[config.mk]
export PLATFORM = ihp-sg13g2
export DESIGN_NAME = usb_txn_ctrl
export DESIGN_NICKNAME = d
export VERILOG_FILES = /design/src/rtl/usb_pkg.sv /design/src/rtl/usb_rx_timer.sv /design/src/rtl/usb_txn_ctrl.sv
export SDC_FILE = /design/constraint.sdc
export NUM_CORES = 1
export LEC_CHECK = 0
export BUFFER_PORTS_ARGS = -buffer_cell sg13g2_buf_2
export CELL_PAD_IN_SITES_DETAIL_PLACEMENT = 1
export CELL_PAD_IN_SITES_GLOBAL_PLACEMENT = 2
export CORE_ASPECT_RATIO = 1.1
export CORE_MARGIN = 20
export CORE_UTILIZATION = 40
export DETAILED_ROUTE_END_ITERATION = 16
export PLACE_DENSITY = 0.83
export SETUP_SLACK_MARGIN = 0.2
export SYNTH_ARGS = -nofsm -noshare
export SYNTH_HDL_FRONTEND = slang
export SYNTH_HIERARCHICAL = 1
export SYNTH_SLANG_ARGS = --single-unit
[constraint.sdc]
create_clock -name clk -period 8 [get_ports clk]
set_clock_uncertainty 0.05 [all_clocks]
set_input_delay 0.4 -clock clk [delete_from_list [all_inputs] [get_ports clk]]
set_output_delay 0.4 -clock clk [all_outputs]
set_load 0.01 [all_outputs]
[src/rtl/usb_pkg.sv]
// Shared encodings for the host USB transaction sequencer: PIDs, packet
// type and the controller state enum.
package usb_pkg;
    localparam logic [3:0] PID_OUT   = 4'b0001;
    localparam logic [3:0] PID_IN    = 4'b1001;
    localparam logic [3:0] PID_DATA0 = 4'b0011;
    localparam logic [3:0] PID_ACK   = 4'b0010;
    localparam logic [3:0] PID_NAK   = 4'b1010;

    localparam logic PKT_TOKHS = 1'b0;
    localparam logic PKT_DATA  = 1'b1;

    typedef enum logic [3:0] {
        S_IDLE, S_TX_TOK, S_WT_TOK, S_TX_DATA, S_WT_DATA,
        S_RX_HS, S_RX_DATA, S_TX_HS, S_WT_HS, S_DONE
    } state_e;
endpackage

[src/rtl/usb_rx_timer.sv]
// Receive-wait timer: clear has priority, counts while enabled and
// saturates at TIMEOUT, which is also the timeout indication.
module usb_rx_timer #(
    parameter int unsigned TIMEOUT = 255
) (
    input  logic clk,
    input  logic rst,
    input  logic clr_i,
    input  logic en_i,
    output logic timeout_o
);
    logic [7:0] cnt_q;

    always_ff @(posedge clk or posedge rst) begin
        if (rst)                                   cnt_q <= '0;
        else if (clr_i)                            cnt_q <= '0;
        else if (en_i && cnt_q != 8'(TIMEOUT))     cnt_q <= cnt_q + 8'd1;
    end

    assign timeout_o = (cnt_q == 8'(TIMEOUT));
endmodule

[src/rtl/usb_txn_ctrl.sv]
// Host-side USB transaction sequencer: issues token/data/handshake packets
// for one OUT or IN request, owns bus direction and retries on failure.
module usb_txn_ctrl
    import usb_pkg::*;
#(
    parameter int unsigned MAX_TRIES = 8,
    parameter int unsigned TIMEOUT   = 255
) (
    input  logic        clk,
    input  logic        rst,
    input  logic        txn_start,
    input  logic        txn_in,
    input  logic [6:0]  txn_addr,
    input  logic [3:0]  txn_endp,
    input  logic [63:0] txn_wdata,
    output logic        busy,
    output logic        txn_done,
    output logic        txn_ok,
    output logic [63:0] txn_rdata,
    output logic [3:0]  pid,
    output logic [3:0]  endp,
    output logic [6:0]  addr,
    output logic [63:0] data,
    output logic        pkttype,
    output logic        pktready_bs,
    input  logic        sending_usb,
    output logic        writing,
    input  logic [63:0] rx_data,
    input  logic        rx_pktready,
    input  logic        rx_error,
    input  logic        rx_ack,
    input  logic        rx_nak
);
    state_e      state_q, state_d;
    logic        is_in_q, is_in_d;
    logic [6:0]  req_addr_q, req_addr_d;
    logic [3:0]  req_endp_q, req_endp_d;
    logic [63:0] wdata_q, wdata_d;
    logic [3:0]  tries_q, tries_d;
    logic        hs_ack_q, hs_ack_d;
    logic        res_ok_q, res_ok_d;
    logic [63:0] rbuf_q, rbuf_d;
    logic [3:0]  pid_q, pid_d;
    logic [3:0]  endp_q, endp_d;
    logic [6:0]  addr_q, addr_d;
    logic [63:0] data_q, data_d;
    logic        ptype_q, ptype_d;
    logic        prdy_q, prdy_d;
    logic        writing_q, writing_d;
    logic        busy_q, busy_d;
    logic        done_q, done_d;
    logic        ok_q, ok_d;
    logic [63:0] rdata_q, rdata_d;
    logic        sending_q;
    logic        fall, rx_state, timeout, retry;
    logic        e_err, e_ack, e_pkt, e_nak;

    // Falling edge of sending_usb, using the previous-cycle sample.
    assign fall     = sending_q & ~sending_usb;
    assign rx_state = (state_q == S_RX_HS) || (state_q == S_RX_DATA);
    // Receive pipeline is disabled while the host owns the bus.
    assign e_err = rx_error    & ~writing_q;
    assign e_ack = rx_ack      & ~writing_q;
    assign e_pkt = rx_pktready & ~writing_q;
    assign e_nak = rx_nak      & ~writing_q;

    usb_rx_timer #(.TIMEOUT(TIMEOUT)) u_timer (
        .clk       (clk),
        .rst       (rst),
        .clr_i     (~rx_state),
        .en_i      (rx_state),
        .timeout_o (timeout)
    );

    always_comb begin
        state_d    = state_q;
        is_in_d    = is_in_q;
        req_addr_d = req_addr_q;
        req_endp_d = req_endp_q;
        wdata_d    = wdata_q;
        tries_d    = tries_q;
        hs_ack_d   = hs_ack_q;
        res_ok_d   = res_ok_q;
        rbuf_d     = rbuf_q;
        pid_d      = pid_q;
        endp_d     = endp_q;
        addr_d     = addr_q;
        data_d     = data_q;
        ptype_d    = ptype_q;
        prdy_d     = 1'b0;
        writing_d  = writing_q;
        busy_d     = done_q ? 1'b0 : busy_q;
        done_d     = 1'b0;
        ok_d       = 1'b0;
        rdata_d    = rdata_q;
        retry      = 1'b0;

        case (state_q)
            S_IDLE: if (txn_start && !busy_q) begin
                is_in_d    = txn_in;
                req_addr_d = txn_addr;
                req_endp_d = txn_endp;
                wdata_d    = txn_wdata;
                tries_d    = '0;
                busy_d     = 1'b1;
                state_d    = S_TX_TOK;
            end
            S_TX_TOK: begin
                pid_d     = is_in_q ? PID_IN : PID_OUT;
                ptype_d   = PKT_TOKHS;
                addr_d    = req_addr_q;
                endp_d    = req_endp_q;
                prdy_d    = 1'b1;
                writing_d = 1'b1;
                state_d   = S_WT_TOK;
            end
            S_WT_TOK: if (fall) begin
                if (is_in_q) begin
                    writing_d = 1'b0;
                    state_d   = S_RX_DATA;
                end else begin
                    state_d   = S_TX_DATA;
                end
            end
            S_TX_DATA: begin
                pid_d   = PID_DATA0;
                ptype_d = PKT_DATA;
                data_d  = wdata_q;
                prdy_d  = 1'b1;
                state_d = S_WT_DATA;
            end
            S_WT_DATA: if (fall) begin
                writing_d = 1'b0;
                state_d   = S_RX_HS;
            end
            S_RX_HS: begin
                if (e_err)                 retry = 1'b1;
                else if (e_ack) begin
                    res_ok_d = 1'b1;
                    state_d  = S_DONE;
                end
                else if (e_nak || timeout) retry = 1'b1;
            end
            S_RX_DATA: begin
                if (e_err) begin
                    hs_ack_d = 1'b0;
                    state_d  = S_TX_HS;
                end else if (e_pkt) begin
                    rbuf_d   = rx_data;
                    hs_ack_d = 1'b1;
                    state_d  = S_TX_HS;
                end else if (e_nak) begin
                    retry    = 1'b1;
                end else if (timeout) begin
                    hs_ack_d = 1'b0;
                    state_d  = S_TX_HS;
                end
            end
            S_TX_HS: begin
                pid_d     = hs_ack_q ? PID_ACK : PID_NAK;
                ptype_d   = PKT_TOKHS;
                prdy_d    = 1'b1;
                writing_d = 1'b1;
                state_d   = S_WT_HS;
            end
            S_WT_HS: if (fall) begin
                if (hs_ack_q) begin
                    res_ok_d = 1'b1;
                    state_d  = S_DONE;
                end else begin
                    retry    = 1'b1;
                end
            end
            S_DONE: begin
                done_d  = 1'b1;
                ok_d    = res_ok_q;
                if (res_ok_q && is_in_q) rdata_d = rbuf_q;
                state_d = S_IDLE;
            end
            default: state_d = S_IDLE;
        endcase

        if (retry) begin
            tries_d = tries_q + 4'd1;
            if (tries_d == 4'(MAX_TRIES)) begin
                res_ok_d = 1'b0;
                state_d  = S_DONE;
            end else begin
                state_d  = S_TX_TOK;
            end
        end
        if (state_d == S_DONE) writing_d = 1'b0;
    end

    always_ff @(posedge clk or posedge rst) begin
        if (rst) begin
            state_q    <= S_IDLE;
            is_in_q    <= 1'b0;
            req_addr_q <= '0;
            req_endp_q <= '0;
            wdata_q    <= '0;
            tries_q    <= '0;
            hs_ack_q   <= 1'b0;
            res_ok_q   <= 1'b0;
            rbuf_q     <= '0;
            pid_q      <= '0;
            endp_q     <= '0;
            addr_q     <= '0;
            data_q     <= '0;
            ptype_q    <= 1'b0;
            prdy_q     <= 1'b0;
            writing_q  <= 1'b0;
            busy_q     <= 1'b0;
            done_q     <= 1'b0;
            ok_q       <= 1'b0;
            rdata_q    <= '0;
            sending_q  <= 1'b0;
        end else begin
            state_q    <= state_d;
            is_in_q    <= is_in_d;
            req_addr_q <= req_addr_d;
            req_endp_q <= req_endp_d;
            wdata_q    <= wdata_d;
            tries_q    <= tries_d;
            hs_ack_q   <= hs_ack_d;
            res_ok_q   <= res_ok_d;
            rbuf_q     <= rbuf_d;
            pid_q      <= pid_d;
            endp_q     <= endp_d;
            addr_q     <= addr_d;
            data_q     <= data_d;
            ptype_q    <= ptype_d;
            prdy_q     <= prdy_d;
            writing_q  <= writing_d;
            busy_q     <= busy_d;
            done_q     <= done_d;
            ok_q       <= ok_d;
            rdata_q    <= rdata_d;
            sending_q  <= sending_usb;
        end
    end

    assign busy        = busy_q;
    assign txn_done    = done_q;
    assign txn_ok      = ok_q;
    assign txn_rdata   = rdata_q;
    assign pid         = pid_q;
    assign endp        = endp_q;
    assign addr        = addr_q;
    assign data        = data_q;
    assign pkttype     = ptype_q;
    assign pktready_bs = prdy_q;
    assign writing     = writing_q;
endmodule
# Yosys cells after proc, flatten, opt, wreduce, memory -nomap -nowiden
# Cells that the tools add are included.
[word_totals]
latchBits = 0
ff_bits = 308
ramBits = 0
in_bits = 148
romBits = 0
n_memories = 0
output_inout_bits = 149
elab_cells = 126
[classes]
n_reduce_logical = 21
magnitude_cmp = 0
bitwise_logic = 8
n_addsub = 2
muxes = 55
eq_ne = 18
div_mod_pow = 0
shifts = 0
multipliers = 0
[op_table]
columns = ["op", "n"]
rows = [
  ["4-bit 2-to-1 mux", 18],
  ["4-bit one-hot mux with 9 select lines", 1],
  ["1-bit 2-to-1 mux", 28],
  ["4-bit by 3-bit equality test with 1-bit output, second input constant", 4],
  ["4-bit equality test, second input constant", 4],
  ["8-bit 2-to-1 mux", 2],
  ["3-bit != test, second input constant", 4],
  ["4-bit one-hot mux with 3 select lines", 1],
  ["8-bit by 1-bit adder with 8-bit output, second input constant", 1],
  ["4-bit by 2-bit equality test with 1-bit output, second input constant", 2],
  ["8-bit equality test, second input constant", 1],
  ["8-bit != test, second input constant", 1],
  ["1-bit one-hot mux with 3 select lines", 2],
  ["2-bit AND reduction", 3],
  ["3-bit AND reduction", 2],
  ["2-bit nonzero test", 3],
  ["3-bit nonzero test", 2],
  ["1-bit bitwise AND", 5],
  ["4-bit by 1-bit adder with 4-bit output, second input constant", 1],
  ["4-bit by 1-bit equality test with 1-bit output, second input constant", 1],
  ["4-bit logical NOT", 1],
  ["1-bit one-hot mux with 2 select lines", 2],
  ["4-bit AND reduction", 1],
  ["4-bit nonzero test", 1],
  ["8 further kinds", 13],
]

# Depth between registers and ports, before layout
[logic_depth]
depth_word = 11
ltp_mapped = 9

# By module
# Netlist, hierarchy kept.
[by_module_without_submodules]
columns = ["mod", "instances", "area_each_um2", "seq_area_each_um2", "cells_per_inst"]
rows = [
  ["usb_txn_ctrl", 1, 21224.7, 14647.7, 723],
  ["usb_rx_timer", 1, 767.5, 391.9, 45],
]

# Worst setup path before layout
# No wires, ideal clock.
[synth_path]
kind = "flip-flop to flip-flop"
startpoint = "register u_timer.cnt_q[6]"
endpoint = "register writing_q, in the netlist writing"
setup_slack_ps = 6684
setup_ps = 123
stages_incl_launch_ff = 10
synth_period_minus_slack_ps = 1316
t_required_ps = 7827
arrival_ps = 1143
path_cell_list = "dfrbpq_1 -> and3_2 -> and4_1 -> nor2b_1 -> nor3_1 -> a221oi_1 -> and2_1 -> buf_4 -> a221oi_1 -> o21ai_1"
[synth_via]
elab_chain_len = 10
[synth_rtl]
columns = ["element", "line_no", "rtl"]
rows = [
  ["start: declaration", "usb_rx_timer.sv:12", "logic [7:0] cnt_q;"],
  ["start signal: assignment", "usb_rx_timer.sv:17", "else if (en_i && cnt_q != 8'(TIMEOUT)) cnt_q <= cnt_q + 8'd1;"],
  ["8-bit equality test *", "usb_rx_timer.sv:20", "assign timeout_o = (cnt_q == 8'(TIMEOUT));"],
  ["named net timeout", "usb_txn_ctrl.sv:55", "logic fall, rx_state, timeout, retry;"],
  ["4-bit 2-to-1 mux or 1-bit logical OR (tied branches)", "usb_txn_ctrl.sv:154, usb_txn_ctrl.sv:142", ""],
  ["4-bit 2-to-1 mux or 1-bit 2-to-1 mux (tied branches)", "usb_txn_ctrl.sv:152, usb_txn_ctrl.sv:142", ""],
  ["4-bit 2-to-1 mux or 1-bit 2-to-1 mux (tied branches)", "usb_txn_ctrl.sv:148, usb_txn_ctrl.sv:138", ""],
  ["4-bit 2-to-1 mux or 1-bit 2-to-1 mux (tied branches)", "usb_txn_ctrl.sv:145, usb_txn_ctrl.sv:137", ""],
  ["4-bit one-hot mux with 9 select lines or 1-bit one-hot mux with 3 select lines (tied branches)", "usb_txn_ctrl.sv:98", "case (state_q)"],
  ["4-bit 2-to-1 mux *", "usb_txn_ctrl.sv:183", "if (retry) begin"],
  ["4-bit equality test *", "usb_txn_ctrl.sv:192", "if (state_d == S_DONE) writing_d = 1'b0;"],
  ["3-bit != test (no source line) or 4-bit nonzero test (tied branches)", "n/a", ""],
  ["4-bit AND reduction (no source line)", "n/a", ""],
  ["end signal: assignment", "usb_txn_ctrl.sv:234", "writing_q <= writing_d;"],
  ["end: declaration", "usb_txn_ctrl.sv:49", "logic writing_q, writing_d;"],
]
# The timed path passes the listed nets; every way through them passes the cells marked *.
# A chain may end at the register's enable or synchronous reset.

# Worst setup path in the final report
[layout_path]
startpoint = "register state_q[2]"
endpoint = "register rbuf_q[12]"
[layout_via]
elab_chain_len = 2
[layout_rtl]
columns = ["element", "line_no", "rtl"]
rows = [
  ["start: declaration", "usb_txn_ctrl.sv:34", "state_e state_q, state_d;"],
  ["start signal: assignment", "usb_txn_ctrl.sv:219", "state_q <= state_d;"],
  ["4-bit by 3-bit equality test with 1-bit output", "usb_txn_ctrl.sv:98", ""],
  ["3-bit AND reduction (no source line)", "n/a", ""],
  ["end signal: assignment", "usb_txn_ctrl.sv:227", "rbuf_q <= rbuf_d;"],
  ["end: declaration", "usb_txn_ctrl.sv:42", "logic [63:0] rbuf_q, rbuf_d;"],
]
# No other way between the ends.

==> summary.md <==
Walking the worst path, the cells encountered are buf_1 -> nand2b_1 -> nor4_2 -> nand2_1 -> buf_1 -> buf_1 -> buf_1 -> buf_1 -> mux2_1. Headroom to the max-slew limit came out at 80.46%. The most numerous cell type found on the critical path is sg13g2_buf_1. Relative to the synthesized area, the layout overhead comes to 22.17%. The post-route netlist has 30.47% of its cells at a drive strength greater than 1.

Number of hold violations in the final report: 0. The final routed wirelength across all metal layers is 44.24 mm. The tools report the number of sinks driven by the clock tree as 307. The worst setup path is of the reg2reg kind. The clock edge transition at the registers on the reported setup and hold paths was 30 ps; the maximum clock frequency was 458.8 MHz. After clock tree synthesis, the flow added hold-fix buffers numbering 0. The switching part of the total power came out at 18.33%.

The clock latency at the later pin of the worst-skew pair is 300 ps, and the remaining number of nets flagged by the antenna check after routing is 0. By instance count, the leading cell after synthesis is sg13g2_dfrbpq_1. Number of fillers in the final layout: 3156. For this run the aggregate overflow at the end of global routing stands at 0. The portion of the clock cycle consumed by the worst path in the final layout is 27.25%.

Leakage power: 1820 nW. The number of top-level pins was 297; the clock network fraction of design power was 25.2%. Routability-driven placement finished with a final weighted congestion of 0.5305. The detailed-route vias per instance works out to 6.213. The class of the tightest hold or removal check was in2reg. The maximum cell stage delay along the critical path was 250 ps. After detailed routing, the average wire length per cell comes to 37.98 um.

No sink is reached through more buffers than the 3 on the longest clock path. For this run, the detailed router's first-pass iteration total came to 4. Cell count after synthesis: 768. Detailed routing inserted a total of 7238 vias.

During placement, the flow inserted port buffers numbering 295. The tools report the kind of capture point of the worst setup path as a flop. The overall die width is 263.6 um, and the instance count after placement with tap cells included is 1115.

Sorting the synthesized cells by how often they occur yields 307 x sg13g2_dfrbpq_1, 279 x sg13g2_mux2_1, 19 x sg13g2_o21ai_1. The slowest stage of the critical path is the sg13g2_dfrbpq_1 cell. The core region area came out at 54000 um2. The floorplan step set the die height to 285.9 um.

After synthesis, the cell types taking the most area are sg13g2_dfrbpq_1 68%, sg13g2_mux2_1 23%, sg13g2_buf_8 0.97%. The run gives 0.004083 W as the internal portion of total power. Starting utilization of the core area: 40.73%. The final standard cell count with taps included and fillers excluded was 1165; the number of buffers created by CTS was 48.

Setup repair after global routing left no endpoint under its margin. The tools report the final number of max-transition violations as 0. Root buffer selected by CTS: sg13g2_buf_8. The maximum fanout along the worst path is 8. The netlist uses 33 different library cells.

After routing, the total negative slack on setup checks comes to 0 ps. Summed over all nets, the switching power comes to 0.0009169 W. Antenna cell count: 0. Once detailed placement completed, the half-perimeter wirelength came to 35.13 mm. For the total of cells resized after clock tree synthesis, the log shows 0. The detailed-route DRC error count came out at 0.

The share of power burned in combinational logic is 14.4%. Most area-hungry cell type in the Yosys netlist: sg13g2_dfrbpq_1. The tools report the number of tap cells added at floorplan as 0. For the initial antenna violation count, the log shows 0.

During synthesis, Yosys emitted a total of 4 warnings. Number of DRC violations after detailed-routing iteration 0: 232. The number of global-route vias before repair is 8224. Global routing used 7.533% of the available tracks.

For the number of max-fanout violations in the final report, the log shows 0. IR analysis of the VDD net gives a maximum drop of 0.002172 V. The buffers inserted during post-CTS setup optimization is 0, and the power per unit of standard cell area is 186.1 nW/um2. Sequential group share of total power: 60.4%. The synthesized design devotes to its leading area cell type 68.39% of total area. The tools report the setup slack after placement as 5604 ps.

At the pin with the least slew margin, the transition time is 490.0 ps. The number of nets in the synthesized netlist is 916. The post-synthesis sequential area ratio was 68.39%. The clock period could shrink to 2180 ps. Data arrives at the worst endpoint at 2310 ps. The initialized floorplan defines 64 standard-cell rows. In the synthesized netlist the dominant register cell turns out to be sg13g2_dfrbpq_1.

Entering global routing, the biggest net connects 9 pins. The mapped netlist covers 21990 um2. The flow ran to the end, and the final reports show no timing, DRC or antenna violations. STA classifies the critical path startpoint as a flop. The die footprint is 75360 um2, and the max capacitance violation total is 0.

TritonCTS built the clock tree. The logs give 0 for the final count of negative-setup-slack endpoints and 8130 ps for the required arrival time at the worst endpoint. The H-tree was split into 3 levels. The first-pass GRT wire length is 65.07 mm, and the final core utilization is 49.76%. The run gives 0.005001 W as the power consumption. The final setup slack of the worst path was 5820 ps.

In this run the mean area of a mapped cell was 28.64 um2. For the total number of nets in the final design, the log shows 1313. Counting flops and latches in the post-synthesis netlist gives 307.
==> layout by cell type, fill, tap and decap left out <==
cell / instances
sg13g2_a21o_1: 1
sg13g2_nand2_1: 10
sg13g2_or4_1: 2
sg13g2_nand2b_1: 10
sg13g2_and4_1: 3
sg13g2_nor4_1: 1
sg13g2_tielo: 1
sg13g2_xor2_1: 3
sg13g2_nand3_1: 4
sg13g2_or2_1: 2
sg13g2_and2_1: 6
sg13g2_o21ai_1: 19
sg13g2_mux2_1: 279
sg13g2_and3_1: 3
sg13g2_buf_2: 295
sg13g2_a21oi_1: 12
sg13g2_and3_2: 1
sg13g2_nand4_1: 3
sg13g2_nand2b_2: 2
sg13g2_nor2b_1: 9
sg13g2_nor3_1: 9
sg13g2_nor2_1: 12
sg13g2_dfrbpq_1: 307
sg13g2_inv_1: 12
sg13g2_nor4_2: 2
sg13g2_buf_16: 41
sg13g2_a22oi_1: 4
sg13g2_buf_1: 93
sg13g2_and2_2: 1
sg13g2_a221oi_1: 5
sg13g2_nand2_2: 2
sg13g2_nor2_2: 2
sg13g2_buf_8: 9
==> path summary, 6_finish.rpt <==
kind | slack (ps) | startpoint | endpoint | cells after the start
max | 5820 | state_q[2] | rbuf_q[12] | 9
min | 150 | sending_usb | sending_q | 1
max reg2reg | 5820 | state_q[2] | rbuf_q[12] | 9
min reg2reg | 230 | pid[0] | pid[0] | 2
max in group asynchronous | 5970 | rst | wdata_q[27] | 9
min in group asynchronous | 470 | rst | u_timer/cnt_q[7] | 2
==> kinds of logic (layout without fill, tap and decap cells) <==
family / after synthesis / after routing / share of synthesized area [%]
compound gates: 41 / 41 / 1.864
xor+xnor: 3 / 3 / 0.1980
buf+inv: 53 / 450 / 2.789
flops: 307 / 307 / 68.39
mux: 279 / 279 / 23.02
other cells: 1 / 1 / 0.03300
simple gates: 84 / 84 / 3.713
==> critical path, delay by kind of cell, from the launching register on <==
| family | cells | cell delay (ps) |
|---|---|---|
| buffers and inverters | 5 | 1070 |
| and+or+nand+nor | 3 | 510 |
| muxes | 1 | 180 |
| DFF | 1 | 250 |
==> power groups by stage <==
stage | Combinational (W) | Clock, W | Sequential [W]
final | 0.000722 | 0.00126 | 0.00302
after global routing | 0.000785 | 0.00133 | 0.00306
after CTS | 0.000735 | 0.00128 | 0.00303
after detailed placement | 0.000730 | 0 | 0.00304
after global placement | 0.000712 | 0 | 0.00303
after floorplan | 0.000438 | 0 | 0.00305
==> area by class of cell <==
type                            count  area [um2]  area share [%]
Multi-Input combinational cell    407        6332           23.57
Clock buffer                       50        2072           7.712
Timing Repair Buffer              388        3351           12.47
Sequential cell                   307       15040           55.98
Inverter                           12       65.32          0.2431
Tie cell                            1       7.258         0.02701
==> state kept, by name, summed over array words and instances (netlist names) <==
signal	flops
wdata_q	64
is_in_q	1
req_addr_q	7
req_endp_q	4
state_q	4
txn_ok	1
res_ok_q	1
rbuf_q	64
data	64
u_timer/cnt_q	8
txn_rdata	64
pktready_bs	1
endp	4
tries_q	4
txn_done	1
sending_q	1
busy	1
hs_ack_q	1
pid	3
addr	7
pkttype	1
writing	1
==> through the flow <==
| stage | cell area, um2 | hold WS, ps |
|---|---|---|
| after floorplan | 21990 | 215.1 |
| after global placement | 24800 | 225.6 |
| after detailed placement | 24800 | 232.0 |
| after CTS | 26870 | 127.2 |
| after global routing | 26870 | 114.3 |
| final | 26870 | 152.8 |
==> metal layers <==
metal / wire (um) / up-vias / share of wire [%] / global-route usage [%]
Metal5: 0 / - / 0 / 0
Metal4: 350 / 0 / 0.79 / 0.08091
Metal3: 18210 / 36 / 41 / 11.28
Metal2: 25680 / 3430 / 58 / 19.69
Metal1: - / 3772 / - / -
(Power assumes the default switching activity.)
